--- src/rtl/vga_bank_scheduler.sv ---
// Ping-pong frame-buffer bank scheduler: the writer fills one bank while the display reads
// the other; banks swap only on a vsync edge once the writer has finished. Optional
// FRAME_SKIP_CNT_EN adds a saturating SKIP_CNT output counting repeated frames.
module vga_bank_scheduler #(
    parameter int CNT_W  = 2,
    parameter bit VS_POL = 1'b0
) (
    input  logic             CLK,
    input  logic             RST_N,
    input  logic             VSYNC_IN,
    input  logic             WR_DONE,
    output logic             WR_EN,
    output logic             SEL_RD1,
    output logic             SEL_RD0,
    output logic             SEL_WR1,
    output logic             SEL_WR0,
    output logic             SWAP,
    output logic [CNT_W-1:0] FRAME_CNT
`ifdef FRAME_SKIP_CNT_EN
    ,
    output logic [7:0]       SKIP_CNT
`endif
);

    typedef enum logic [1:0] {
        S_IDLE = 2'd0,
        S_FILL = 2'd1,
        S_WAIT = 2'd2,
        S_SWAP = 2'd3
    } state_t;

    state_t           state_q, state_d;
    logic             vs_q;
    logic             vs_edge;
    logic [CNT_W-1:0] frame_cnt_q, frame_cnt_d;
    logic [1:0]       sel_rd_q, sel_rd_d;
    logic [1:0]       sel_wr_q, sel_wr_d;
    logic             wr_en_q, wr_en_d;
    logic             swap_q, swap_d;

    // An edge is the first cycle vsync reaches its active level.
    assign vs_edge = (VSYNC_IN == VS_POL) && (vs_q != VS_POL);

    always_comb begin
        state_d     = state_q;
        frame_cnt_d = frame_cnt_q;
        swap_d      = 1'b0;

        unique case (state_q)
            S_IDLE: begin
                if (vs_edge) begin
                    state_d = S_FILL;
                end
            end
            S_FILL: begin
                if (WR_DONE && vs_edge) begin
                    state_d = S_SWAP;
                end else if (WR_DONE) begin
                    state_d = S_WAIT;
                end
            end
            S_WAIT: begin
                if (vs_edge) begin
                    state_d = S_SWAP;
                end
            end
            S_SWAP: begin
                state_d = S_FILL;
            end
            default: begin
                state_d = S_IDLE;
            end
        endcase

        // Counter, selects and the swap pulse all change on entry into S_SWAP.
        if (state_d == S_SWAP) begin
            frame_cnt_d = frame_cnt_q + CNT_W'(1);
            swap_d      = 1'b1;
        end

        wr_en_d  = (state_d == S_FILL);
        sel_rd_d = frame_cnt_d[0] ? 2'b01 : 2'b10;
        sel_wr_d = ~sel_rd_d;
    end

    always_ff @(posedge CLK or negedge RST_N) begin
        if (!RST_N) begin
            state_q     <= S_IDLE;
            vs_q        <= ~VS_POL;
            frame_cnt_q <= '0;
            sel_rd_q    <= 2'b10;
            sel_wr_q    <= 2'b01;
            wr_en_q     <= 1'b0;
            swap_q      <= 1'b0;
        end else begin
            state_q     <= state_d;
            vs_q        <= VSYNC_IN;
            frame_cnt_q <= frame_cnt_d;
            sel_rd_q    <= sel_rd_d;
            sel_wr_q    <= sel_wr_d;
            wr_en_q     <= wr_en_d;
            swap_q      <= swap_d;
        end
    end

`ifdef FRAME_SKIP_CNT_EN
    logic [7:0] skip_cnt_q, skip_cnt_d;

    // A vsync edge while still filling means the display repeats the current bank.
    always_comb begin
        skip_cnt_d = skip_cnt_q;
        if ((state_q == S_FILL) && vs_edge && !WR_DONE && (skip_cnt_q != 8'hFF)) begin
            skip_cnt_d = skip_cnt_q + 8'd1;
        end
    end

    always_ff @(posedge CLK or negedge RST_N) begin
        if (!RST_N) begin
            skip_cnt_q <= 8'd0;
        end else begin
            skip_cnt_q <= skip_cnt_d;
        end
    end

    assign SKIP_CNT = skip_cnt_q;
`endif

    assign WR_EN     = wr_en_q;
    assign SWAP      = swap_q;
    assign FRAME_CNT = frame_cnt_q;
    assign SEL_RD1   = sel_rd_q[1];
    assign SEL_RD0   = sel_rd_q[0];
    assign SEL_WR1   = sel_wr_q[1];
    assign SEL_WR0   = sel_wr_q[0];

endmodule
--- config.mk ---
export PLATFORM = asap7
export DESIGN_NAME = vga_bank_scheduler
export DESIGN_NICKNAME = d
export VERILOG_FILES = /design/src/rtl/vga_bank_scheduler.sv
export SDC_FILE = /design/constraint.sdc
export NUM_CORES = 1
export LEC_CHECK = 0
export ABC_CLOCK_PERIOD_IN_PS = 120
export BUFFER_PORTS_ARGS = -buffer_cell BUFx4_ASAP7_75t_R
export CAP_MARGIN = 10
export CORE_AREA = 1.5 1.5 5.6 5.8
export CORNER = BC
export DETAILED_ROUTE_END_ITERATION = 7
export DIE_AREA = 0 0 7.1 7.3
export GPL_ROUTABILITY_DRIVEN = 0
export SYNTH_ARGS = -nofsm -noshare
export SYNTH_HDL_FRONTEND = slang
export SYNTH_SLANG_ARGS = --single-unit
--- constraint.sdc ---
# times in ps, capacitances in fF
create_clock -name CLK -period 120 [get_ports CLK]
set_input_delay 24 -clock CLK [delete_from_list [all_inputs] [get_ports CLK]]
set_output_delay 24 -clock CLK [all_outputs]
set_load 2 [all_outputs]
--- asap7_excerpts/config.mk ---
# Excerpt of asap7/config.mk
# A value set with ?= is a default, which the design's own settings replace.
export DONT_USE_CELLS          = *x1p*_ASAP7* *xp*_ASAP7*
export DONT_USE_CELLS          += SDF* ICG*
export IO_PLACER_H             ?= M4
export IO_PLACER_V             ?= M5
export PLACE_DENSITY ?= 0.60
export MIN_ROUTING_LAYER       ?= M2
export MIN_CLK_ROUTING_LAYER   ?= M4
export MAX_ROUTING_LAYER       ?= M7
--- asap7_excerpts/tech.lef ---
# Excerpt of asap7/lef/asap7_tech_1x_201209.lef
LAYER M1
  TYPE ROUTING ;
  DIRECTION VERTICAL ;
  PITCH 0.036 ;
  WIDTH 0.018 ;
END M1
LAYER M2
  TYPE ROUTING ;
  DIRECTION HORIZONTAL ;
  WIDTH 0.018 ;
  PITCH 0.045 0.036 ;
END M2
LAYER M3
  TYPE ROUTING ;
  DIRECTION VERTICAL ;
  PITCH 0.036 ;
  WIDTH 0.018 ;
END M3
LAYER M4
  TYPE ROUTING ;
  DIRECTION HORIZONTAL ;
  PITCH 0.048 ;
  WIDTH 0.024 ;
END M4
LAYER M5
  TYPE ROUTING ;
  DIRECTION VERTICAL ;
  PITCH 0.048 ;
  WIDTH 0.024 ;
END M5
LAYER M6
  TYPE ROUTING ;
  DIRECTION HORIZONTAL ;
  PITCH 0.064 ;
  WIDTH 0.032 ;
END M6
LAYER M7
  TYPE ROUTING ;
  DIRECTION VERTICAL ;
  PITCH 0.064 ;
  WIDTH 0.032 ;
  TYPE ROUTING ;
  DIRECTION VERTICAL ;
END M7
# Excerpt of asap7/lef/asap7sc7p5t_28_R_1x_220121a.lef
SITE asap7sc7p5t
  CLASS CORE ;
  SIZE 0.054 BY 0.270 ;
END asap7sc7p5t
--- asap7_excerpts/setRC.tcl ---
# Excerpt of asap7/setRC.tcl
# kohm/um and fF/um, for estimates until the routed wires are extracted.
set_layer_rc -layer M2 -resistance 4.62311E-02 -capacitance 1.84542E-01
set_layer_rc -layer M3 -resistance 3.63251E-02 -capacitance 1.53955E-01
set_layer_rc -layer M4 -resistance 2.03083E-02 -capacitance 1.89434E-01
set_layer_rc -layer M5 -resistance 1.93005E-02 -capacitance 1.71593E-01
set_layer_rc -layer M6 -resistance 1.18619E-02 -capacitance 1.76146E-01
set_layer_rc -layer M7 -resistance 1.25311E-02 -capacitance 1.47030E-01
set_wire_rc -signal -resistance 3.23151E-02 -capacitance 1.73323E-01
set_wire_rc -clock -resistance 5.13971E-02 -capacitance 1.44549E-01
--- asap7_excerpts/cells.lib ---
/* Excerpt of the cell library that the flow read, with its values unchanged. Cells: for some kinds
   of gate, the type with the most instances after synthesis of run 1. It also covers part of the
   worst setup path after layout of run 1. Some of that path's arcs have their delay table, with
   only the index points near the path's slews and loads. Further tables are examples, with their
   first few index points only. Units and nominal conditions, the same in each file, are given once.
   Everything else is left out. */
/* asap7/lib/NLDM/asap7sc7p5t_AO_RVT_FF_nldm_211120.lib.gz */
library (asap7sc7p5t_AO_RVT_FF_nldm_211120) {
  delay_model : table_lookup;
  capacitive_load_unit (1,ff);
  leakage_power_unit : "1pW";
  time_unit : "1ps";
  voltage_unit : "1V";
  input_threshold_pct_fall : 50;
  input_threshold_pct_rise : 50;
  nom_temperature : 0;
  nom_voltage : 0.77;
  output_threshold_pct_fall : 50;
  output_threshold_pct_rise : 50;
  slew_lower_threshold_pct_fall : 10;
  slew_lower_threshold_pct_rise : 10;
  slew_upper_threshold_pct_fall : 90;
  slew_upper_threshold_pct_rise : 90;
  operating_conditions (PVT_0P77V_0C) {
    process : 1;
    temperature : 0;
    voltage : 0.77;
  }
  lu_table_template (delay_template_7x7_x1) {
    variable_1 : input_net_transition;
    variable_2 : total_output_net_capacitance;
  }
  cell (AOI211x1_ASAP7_75t_R) {
    area : 0.17496;
    pin (Y) {
      direction : output;
      function : "(!A1 * !B * !C) + (!A2 * !B * !C)";
      max_capacitance : 46.08;
      timing () {
        related_pin : "A2";
        timing_sense : negative_unate;
        timing_type : combinational;
        cell_rise (delay_template_7x7_x1) {
          index_1 ("5, 10, 20, 40");
          index_2 ("2.88, 5.76, 11.52");
          values ( \
            "17.7861, 28.6861, 50.4146", \
            "18.8018, 29.7402, 51.4834", \
            "20.5633, 31.5111, 53.3311", \
            "23.4006, 34.9345, 56.7176" \
          );
        }
      }
    }
    pin (A1) {
      direction : input;
      capacitance : 0.91577;
      rise_capacitance : 0.9071;
      fall_capacitance : 0.91577;
    }
    pin (A2) {
      direction : input;
      capacitance : 0.997;
      rise_capacitance : 0.981187;
      fall_capacitance : 0.997;
    }
    pin (B) {
      direction : input;
      capacitance : 0.975073;
      rise_capacitance : 0.958762;
      fall_capacitance : 0.975073;
    }
    pin (C) {
      direction : input;
      capacitance : 1.05968;
      rise_capacitance : 1.05968;
      fall_capacitance : 1.05803;
    }
  }
}
/* asap7/lib/NLDM/asap7sc7p5t_INVBUF_RVT_FF_nldm_220122.lib.gz */
library (asap7sc7p5t_INVBUF_RVT_FF_nldm_211120) {
  lu_table_template (delay_template_7x7_x1) {
    variable_1 : input_net_transition;
    variable_2 : total_output_net_capacitance;
  }
  cell (INVx1_ASAP7_75t_R) {
    area : 0.04374;
    leakage_power () {
      value : 32.6162;
    }
    pin (Y) {
      direction : output;
      function : "!A";
      max_capacitance : 46.08;
    }
    pin (A) {
      direction : input;
      capacitance : 0.683716;
      rise_capacitance : 0.683678;
      fall_capacitance : 0.683716;
    }
  }
  cell (INVx2_ASAP7_75t_R) {
    area : 0.05832;
    pin (Y) {
      direction : output;
      function : "!A";
      max_capacitance : 92.16;
      timing () {
        related_pin : "A";
        timing_sense : negative_unate;
        timing_type : combinational;
        cell_fall (delay_template_7x7_x1) {
          index_1 ("20, 40, 80");
          index_2 ("1.44, 2.88");
          values ( \
            "7.02784, 9.84565", \
            "8.81972, 12.6278", \
            "10.8972, 15.9492" \
          );
        }
      }
    }
    pin (A) {
      direction : input;
      capacitance : 1.32045;
      rise_capacitance : 1.31949;
      fall_capacitance : 1.32045;
    }
  }
}
/* asap7/lib/NLDM/asap7sc7p5t_SIMPLE_RVT_FF_nldm_211120.lib.gz */
library (asap7sc7p5t_SIMPLE_RVT_FF_nldm_250407) {
  lu_table_template (delay_template_7x7) {
    variable_1 : input_net_transition;
    variable_2 : total_output_net_capacitance;
  }
  cell (OR3x2_ASAP7_75t_R) {
    area : 0.10206;
    pin (Y) {
      direction : output;
      function : "(A) + (B) + (C)";
      max_capacitance : 92.16;
      timing () {
        related_pin : "C";
        timing_sense : positive_unate;
        timing_type : combinational;
        cell_fall (delay_template_7x7) {
          index_1 ("10, 20");
          index_2 ("1.44, 2.88, 5.76");
          values ( \
            "25.3237, 28.2422, 32.9567", \
            "27.023, 29.9376, 34.6591" \
          );
        }
      }
    }
    pin (A) {
      direction : input;
      capacitance : 0.654571;
      rise_capacitance : 0.654571;
      fall_capacitance : 0.653536;
    }
    pin (B) {
      direction : input;
      capacitance : 0.613134;
      rise_capacitance : 0.601292;
      fall_capacitance : 0.613134;
    }
    pin (C) {
      direction : input;
      capacitance : 0.643408;
      rise_capacitance : 0.630368;
      fall_capacitance : 0.643408;
    }
  }
  cell (XNOR2x2_ASAP7_75t_R) {
    area : 0.16038;
    cell_leakage_power : 154.365;
    leakage_power () {
      value : 154.365;
    }
    pin (Y) {
      direction : output;
      function : "(A * B) + (!A * !B)";
      max_capacitance : 92.16;
      timing () {
        related_pin : "A";
        timing_sense : non_unate;
        timing_type : combinational;
        cell_rise (delay_template_7x7) {
          index_1 ("10, 20, 40");
          index_2 ("1.44, 2.88");
          values ( \
            "21.8907, 24.1635", \
            "23.9129, 26.1828", \
            "26.8231, 29.0927" \
          );
        }
      }
    }
    pin (A) {
      direction : input;
      capacitance : 1.08224;
      rise_capacitance : 1.07583;
      fall_capacitance : 1.08224;
    }
    pin (B) {
      direction : input;
      capacitance : 1.01434;
      rise_capacitance : 1.01434;
      fall_capacitance : 0.918217;
    }
  }
}
/* asap7/lib/NLDM/asap7sc7p5t_SEQ_RVT_FF_nldm_220123.lib */
library (asap7sc7p5t_SEQ_RVT_FF_nldm_220123) {
  lu_table_template (delay_template_7x7) {
    variable_1 : input_net_transition;
    variable_2 : total_output_net_capacitance;
  }
  power_lut_template (passive_power_template_7x1) {
    variable_1 : input_transition_time;
  }
  cell (DFFASRHQNx1_ASAP7_75t_R) {
    area : 0.37908;
    leakage_power () {
      value : 190.671;
    }
    pin (QN) {
      direction : output;
      function : "IQN";
      max_capacitance : 46.08;
      timing () {
        related_pin : "CLK";
        timing_sense : non_unate;
        timing_type : rising_edge;
        cell_rise (delay_template_7x7) {
          index_1 ("10, 20, 40");
          index_2 ("0.72, 1.44, 2.88, 5.76");
          values ( \
            "38.459, 42.001, 47.8334, 57.5094", \
            "41.1668, 44.7092, 50.5411, 60.2201", \
            "45.1073, 48.6359, 54.4694, 64.1477" \
          );
        }
      }
    }
    pin (CLK) {
      direction : input;
      capacitance : 0.503152;
      rise_capacitance : 0.503152;
      fall_capacitance : 0.502958;
      internal_power () {
        when : "(!D * !RESETN * !SETN * !QN)";
        rise_power (passive_power_template_7x1) {
          index_1 ("5, 10, 20");
          values ( \
            "0.3345, 0.32966, 0.324972" \
          );
        }
      }
    }
    pin (D) {
      direction : input;
      capacitance : 0.623429;
      rise_capacitance : 0.623429;
      fall_capacitance : 0.620511;
    }
    pin (RESETN) {
      direction : input;
      capacitance : 0.802909;
      rise_capacitance : 0.802909;
      fall_capacitance : 0.800303;
    }
    pin (SETN) {
      direction : input;
      capacitance : 1.16446;
      rise_capacitance : 1.16211;
      fall_capacitance : 1.16446;
    }
    ff (IQN,IQNN) {
      clear : "!SETN";
      clocked_on : "CLK";
      next_state : "!D";
      preset : "!RESETN";
    }
  }
}
---- Yosys cells after proc, flatten, opt, wreduce, memory -nomap -nowiden ----
Cells that the tools add are included.
storage, ports and cells
  word-level logic and storage cells ...... 27
  register bits after elaboration ......... 11
  input port bits ......................... 4
cells by class
  add/subtract/negate cells ............... 1
  bitwise logic cells ..................... 2
  reductions and logical operators ........ 3
  mux-type cells .......................... 8
  equal/unequal tests ..................... 5
operators by type and width
  cell                   count
  $mux W2                5
  $pmux W2 S4            1
  $eq A2 B2 Y1 const B   3
  $eq A2 B1 Y1 const B   2
  $add A2 B1 Y2 const B  1
  $logic_and A1 B1 Y1    2
  $logic_not A2 Y1       1
  $mux W1                2
  $not A2 Y2             1
  $not A1 Y1             1

---- Logic depth before layout (Yosys ltp) ----
Gate-level depths: netlist of run 1.
  word-level depth ........................ 9
  depth in mapped cells ................... 4
  depth with buffers taken out ............ 4

---- Worst setup path after synthesis of run 1 ----
No wires, ideal clock.
  kind .................................... register -> register
  start ................................... register state_q[1]
  end ..................................... register sel_rd_q[0]
  arrival ................................. 121.8 ps
  cell stages (with the launch flop) ...... 5
  path buffers ............................ 0
  slack ................................... -16.5 ps
  setup time .............................. 14.7 ps
  period minus slack after synthesis ...... 136.5 ps
  cell sequence ........................... DFFASRHQNx1 > INVx2 > OR3x2 > AOI211x1 > XNOR2x2
between the ends
  longest elaborated chain between the ends .. 6
RTL lines
  element                   line  source
  start: declaration        32    state_t state_q, state_d;
  start signal: assignment  96    state_q <= state_d;
  $mux W2                   58    end else if (WR_DONE) begin
  $mux W2                   56    if (WR_DONE && vs_edge) begin
  $pmux W2 S4 *             49    unique case (state_q)
  $eq A2 B2 Y1 *            76    if (state_d == S_SWAP) begin
  $mux W1 *                 76
  net frame_cnt_d[0]        35    logic [CNT_W-1:0] frame_cnt_q, frame_cnt_d;
  $mux W2 *                 82    sel_rd_d = frame_cnt_d[0] ? 2'b01 : 2'b10;
  end signal: assignment    99    sel_rd_q <= sel_rd_d;
  end: declaration          36    logic [1:0] sel_rd_q, sel_rd_d;
Mark *: on every way through the listed nets, which the timed path passes. The rest lies on a longest branch.
A chain may end at the register's enable or synchronous reset.

---- Worst setup path after layout of run 1 ----
  start ................................... register state_q[1]
  end ..................................... register sel_wr_q[0]
between the ends
  longest elaborated chain between the ends .. 7
RTL lines
  element                 line  source
  $mux W2                 58
  $mux W2                 56
  $pmux W2 S4 *           49
  $eq A2 B2 Y1 *          76
  $mux W1 *               76
  $mux W2 *               82
  $not A2 Y2 *            83    sel_wr_d = ~sel_rd_d;
  end signal: assignment  100   sel_wr_q <= sel_wr_d;
  end: declaration        37    logic [1:0] sel_wr_q, sel_wr_d;
Every way passes the cells marked *; elsewhere a longest branch is shown, timed or not.

---- Cells and area after synthesis of run 1, for the excerpt's cell types ----
cells by type
  cell                          count  total area (um2)
  DFFASRHQNx1                   8      3.033
  INVx1                         6      0.262
  XNOR2x2                       3      0.481
  AOI211x1                      1      0.175
  OR3x2                         1      0.102
  INVx2                         1      0.058
  types not in the excerpt (7)  11     0.904
  all cells                     31     5.016

---- Worst setup path after layout of run 1, arc by arc ----
With extracted wires. A load is pins plus wire; the timer also models wire resistance, so a delay can differ from the table's value at that load.
launch
  kind .................................... register -> register
  launch clock arrival .................... 26.9 ps
arcs
  cell         arc      transitions  wire delay to the input (ps)  input transition (ps)  load capacitance (fF)  arc delay (ps)
  DFFASRHQNx1  CLK->QN  rise->rise   0.0                           11.2                   2.11                   45.0
  INVx2        A->Y     rise->fall   0.2                           22.9                   1.97                   8.3
  OR3x2        C->Y     fall->fall   0.1                           10.4                   2.56                   27.6
  AOI211x1     A2->Y    fall->rise   0.1                           13.3                   3.19                   20.4
  XNOR2x2      A->Y     rise->rise   0.3                           36.8                   0.77                   25.3
at the end point
  arrival ................................. 154.3 ps
  required time ........................... 133.2 ps
  slack ................................... -21.1 ps

==> out/metrics.cfg, run 1 <==
[run_status]
run_status = finished with violations
violations_in_the_final_reports = negative setup slack

[setup_path]
critical-path-max-stage-delay_ps = 45
crit_path_end_kind = flop
critical_path_required_ps = 133
worst_path_max_delay_cell = DFFASRHQNx1
setup.reg_to_reg.worst_slack_ps = -21
critical_path.startpoint_type = flop
worstReg2RegStart = state_q[1]
worst-endpoint-arrival_ps = 154
worstPathCellList = INVx2 > OR3x2 > AOI211x1 > XNOR2x2
worst_path_dominant_cell_family = flip-flops
timing.rr.end = sel_wr_q[0]
timing.critical_path.buf_inv = 1
critical_path.max_fanout = 3
worstSetupPathType = flop to flop
reg2reg_depth = 4

[timing]
fin_tns_setup_ps = -73.96
clock-skew-final_ps = 1.407
setup_viol = 6
setup_slack_ps = -21.15
finalHoldViolations = 0
finalMaxSlewViolations = 0
rsz0062_at_grt = yes
max_freq_mhz = 7085
timing.max_slew.rel_slack_pct = 87.80
tightestPinTransition_ps = 39.05
fin_crit_ps = 141.1
final.period_utilization_pct = 117.6

[detailed_routing]
detail_route.vias_per_cell = 3.851
drt-wirelength-per-cell_um = 0.9310
drt.antenna.violating_nets = 0
post-route-drc-count = 0
drt_pre_antenna_iters = 2
num_vias = 335
routed_wire_length_um = 81
drt_first_iter_violations = 6

[floorplan]
floorplan.die.height_um = 7.300
die-area_sq_um = 51.83
pin_count = 12
fp.dieW_um = 7.100
fp-row-count = 15
core_area_sq_um = 16.40
floorplan.initialDensity_pct = 30.58

[synth]
synth_area_per_cell_sq_um = 0.1618
yosys_warnings = 1
postSynthCellCount = 31
syn-cell-area_sq_um = 5.016
synth.ff_latch_count = 8
yosysUniqueCellTypes = 13
synth_sequential_area_ratio_pct = 60.47

[finish]
num-nets-final = 63
nFillCells = 83
final_layout_size_suffix_gt1_share_pct = 50.88
layout.cells.most_common_list = 8 x DFFASRHQNx1, 8 x TIEHIx1, 7 x BUFx3
final_non_filler_cell_total = 87
fin_area_sq_um = 8.209
num_antenna_cells = 0
area_growth_syn_to_layout_pct = 63.65

[pwr]
internal-power_uw = 345.6
power.total_uw = 502.0
share_clk_of_total_power_pct = 12.9
vdd_drop_max_mv = 11.26
pwr-share-comb_pct = 55.7
seq_power_share_pct = 31.4
swShare_pct = 31.15
cellLeakagePower_nw = 3.899
power.switching_uw = 156.4
power_per_cell_area_nw_per_um2 = 61160

[clock_network]
cts-root-buf = BUFx2
tritoncts.num_buffers = 3
cts_sinks = 8
worst_skew_late_latency_ps = 27
tritoncts = built
cts.clk_slew.worst_paths_ps = 11
clock_tree.buffer_depth = 2
cts_max_level = 1

[grt]
groute.usage.overall_pct = 2.342
grt_pass1_wl_um = 148
grt_pass1_vias = 349
global_route.overflow_total = 0
pin_count_of_the_biggest_net_entering_global_routing = 9

[place]
dp_slack_ps = -20.37
post-place-cells = 78
port-buffer-count = 11
detailed_place.area_sq_um = 7.275
dp_hpwl_um = 68

[min_path]
hold_path_end = vs_q
worst_hold_path_type = primary input to flop
launch_instance_of_the_worst_min_delay_path = VSYNC_IN
hold_depth = 1

[job]
maxCapViolCount = 0

## per-stage QoR
step / utilization [%] / hold WS [ps]
final: 50.04 / 3.440
after global routing: 50.04 / 2.630
after CTS: 49.69 / 3.550
after detailed placement: 44.36 / 29.06
after global placement: 44.36 / 29.08
after floorplan: - / -1.792
## registers in the layout, summed over array words and instances, names as in the netlist
name       cells
SWAP           1
WR_EN          1
sel_rd_q       1
vs_q           1
sel_wr_q       1
FRAME_CNT      1
state_q        2
## Yosys cell counts
master	n	area, sq um
INVx1	6	0.2624
OR3x2	1	0.1021
TIEHIx1	1	0.04374
AOI211x1	1	0.1750
NAND2x1	2	0.1750
DFFASRHQNx1	8	3.033
BUFx2	3	0.2187
OAI21x1	1	0.1166
OR3x1	1	0.08748
AND3x1	1	0.08748
AO21x1	2	0.1750
INVx2	1	0.05832
XNOR2x2	3	0.4811
## worst register-to-register path: stages (launching register included)
cell	delay (ps)
DFFASRHQNx1	45
INVx2	9
OR3x2	28
AOI211x1	21
XNOR2x2	26
## routing by layer
metal | wire length (um) | up-vias | part of all wire [%] | global-route usage [%]
M7 | 0 | - | 0 | 0
M6 | 0 | 0 | 0 | 0
M5 | 4 | 0 | 4.9 | 1.018
M4 | 6 | 7 | 7.4 | 1.541
M3 | 34 | 20 | 42 | 4.161
M2 | 35 | 174 | 43 | 4.833
M1 | - | 134 | - | -
## power by group through the flow
stage	logic (mW)	registers, mW	clock network (mW)
6_report	0.280	0.157	0.0650
2_1_floorplan	0.132	0.157	0
3_3_place_gp	0.211	0.158	0
3_5_place_dp	0.212	0.159	0
5_1_grt	0.292	0.159	0.0695
4_1_cts	0.278	0.156	0.0663
## kinds of logic (layout without fill, tap and decap cells)
group	Yosys count	count (layout)	synth area share [%]
simple gates	5	5	9.012
compound gates	4	4	9.302
xor+xnor	3	3	9.593
other cells	1	8	0.8721
buf+inv	10	29	10.76
flops	8	8	60.47
## timing repair
item | CTS | global route
gates resized for setup | 7 | 4
setup buffers | 5 | 0
endpoints found under the hold margin | 8 | 0
pin swaps | 1 | 1
hold buffers | 1 | 0
setup endpoints to repair | 8 | 10
## area by class of cell
| type | instances | area, sq um | area share (%) |
|---|---|---|---|
| Sequential cell | 8 | 3.033 | 36.94 |
| Timing Repair Buffer | 19 | 1.983 | 24.16 |
| Multi-Input combinational cell | 12 | 1.400 | 17.05 |
| Tap cell | 30 | 0.8748 | 10.66 |
| Inverter | 7 | 0.3499 | 4.263 |
| Tie cell | 8 | 0.3499 | 4.263 |
| Clock buffer | 3 | 0.2187 | 2.664 |
## worst max-delay path by stage
stage | from | endpoint | slack, ps | cells after the start
final | state_q[1] | sel_wr_q[0] | -21 | 4
after global routing | state_q[1] | sel_wr_q[0] | -25 | 4
after CTS | state_q[1] | sel_wr_q[0] | -21 | 4
after detailed placement | state_q[1] | sel_wr_q[0] | -20 | 4
after global placement | state_q[1] | sel_rd_q[0] | -18 | 4
after floorplan | state_q[1] | sel_wr_q[0] | -16 | 4
Note: power is estimated with default switching activity, not from simulation.
==> inputs of run 2 (changes only) <==
==> constraint.sdc (replaced) <==
# times in ps, capacitances in fF
create_clock -name CLK -period 120 [get_ports CLK]
set_input_delay 6 -clock CLK [delete_from_list [all_inputs] [get_ports CLK]]
set_output_delay 6 -clock CLK [all_outputs]
set_load 2 [all_outputs]
==> out/metrics.cfg, run 2 (synthesized netlist as in run 1, its figures left out) <==
[run_status]
run_status = finished with violations
violations_in_the_final_reports = negative setup slack

[finish]
registers.top_by_ff_count = state_q
area_growth_syn_to_layout_pct = 63.65
sequential_standard_cell_area_sq_um = 3.033
fin_area_sq_um = 8.209
nFillCells = 98
layout.cells.most_common_list = 8 x DFFASRHQNx1, 8 x TIEHIx1, 8 x BUFx4
num_antenna_cells = 0
largest_register_ff_count = 2
multi_input_combinational_cell_area_sq_um = 1.400
num-nets-final = 65
final_layout_size_suffix_gt1_share_pct = 50.85

[floorplan]
die-area_sq_um = 51.83
floorplan.initialDensity_pct = 30.58
pin_count = 12
floorplan.die.height_um = 7.300
fp-row-count = 15
core_area_sq_um = 16.40
fp.dieW_um = 7.100

[grt]
grt_pass1_wl_um = 123
groute.usage.overall_pct = 2.057
global_route.overflow_total = 0
grt_pass1_vias = 331
pin_count_of_the_biggest_net_entering_global_routing = 9

[setup_path]
critical-path-max-stage-delay_ps = 45
crit_path_end_kind = flop
worstPathCellList = INVx2 > OR3x2 > AOI211x1 > XNOR2x2
critical_path.startpoint_type = flop
worst_path_max_delay_cell = DFFASRHQNx1
worst_path_dominant_cell_family = flip-flops
critical_path.max_fanout = 3
critical_path_required_ps = 134
timing.critical_path.buf_inv = 1
reg2reg_depth = 4
worstSetupPathType = flop to flop
cp_num_cells = 4
worst-endpoint-arrival_ps = 153

[timing]
rsz0062_at_grt = yes
timing.max_slew.rel_slack_pct = 88.05
finalMaxSlewViolations = 0
final.period_utilization_pct = 116.6
setup_slack_ps = -19.96
setup_viol = 3
finalHoldViolations = 0
fin_crit_ps = 140.0
tightestPinTransition_ps = 38.25
clock-skew-final_ps = 1.109
max_freq_mhz = 7145

[clock_network]
cts.clk_slew.worst_paths_ps = 10
cts-root-buf = BUFx2
cts_max_level = 1
cts_sinks = 8
worst_skew_late_latency_ps = 27
tritoncts.num_buffers = 3
tritoncts = built
clock_tree.buffer_depth = 2

[detailed_routing]
detailroute.wirelength.m4_um = 9
drt_pre_antenna_iters = 2
post-route-drc-count = 0
detail_route.vias_per_cell = 3.798
drt_first_iter_violations = 4
route.m3.wl_um = 33
drt-wirelength-per-cell_um = 0.8539
num_vias = 338
detail_route.wirelength.m2_um = 26
drt.antenna.violating_nets = 0
routed_wire_length_um = 76

[min_path]
hold_depth = 3
worst_hold_path_type = primary input to flop

[place]
dp_hpwl_um = 61.70
port-buffer-count = 11
dp_slack_ps = -20.57
detailed_place.area_sq_um = 7.363

[pwr]
power_per_cell_area_nw_per_um2 = 57620
vdd_drop_max_mv = 10.23
cellLeakagePower_nw = 3.801

[job]
maxCapViolCount = 0

==> run 2: cell count changes in the layout (fill, tap and decap cells not counted), sizes merged <==
cell / change
BUF: +2
==> run 2: tightest hold or removal path, stage by stage <==
cell and delay (ps):
BUFx4 15, AO21x1 13, OAI21x1 7
==> run 2: final cells by class <==
type                            count  area share (%)
Timing Repair Buffer               21           24.16
Tie cell                            8           4.263
Multi-Input combinational cell     12           17.05
Inverter                            7           4.263
Sequential cell                     8           36.94
Clock buffer                        3           2.664
Tap cell                           30           10.66
==> run 2: final timing paths <==
check | from | to | slack, ps
min in group asynchronous | RST_N | WR_EN | 3
hold reg to reg | vs_q | SWAP | 48
setup / recovery | state_q[1] | sel_wr_q[0] | -20
setup reg to reg | state_q[1] | sel_wr_q[0] | -20
max in group asynchronous | RST_N | vs_q | 94
hold / removal | WR_DONE | state_q[0] | 3
==> run 2: per-layer routing <==
layer  GRT usage, %  share of wire (%)  vias up
M3            3.783                 43       23
M1                -                  -      138
M7                0                  0        -
M6                0                  0        0
M5            1.187                7.9        0
M4            2.271                 12        8
M2            3.047                 34      169
==> run 2: metrics by stage <==
stage / cells / power, mW / util [%] / TNS (ps) / hold WS (ps)
6_report: 89 / 0.4730 / 50.04 / -51.62 / 3.078
5_1_grt: 89 / 0.4904 / 50.04 / -62.72 / 2.027
4_1_cts: 88 / 0.4642 / 49.24 / -52.32 / 2.646
3_5_place_dp: 79 / 0.3795 / 44.89 / -53.57 / 10.81
3_3_place_gp: 79 / 0.3784 / 44.89 / -50.14 / 10.92
2_1_floorplan: 38 / 0.2898 / - / -40.87 / -19.79
==> run 2: power by group <==
group          leakage, nW  internal [mW]  total, mW  switching [mW]
Clock                0.130         0.0333     0.0639          0.0306
Sequential           0.924          0.139      0.154          0.0155
Combinational         2.75          0.154      0.255           0.101
==> run 2: repair_timing <==
item,CTS,global route
gates resized for setup,2,3
setup endpoints to repair,6,7
setup buffers,2,1
hold buffers,4,0
hold endpoints to repair,11,0
pin swaps,1,0
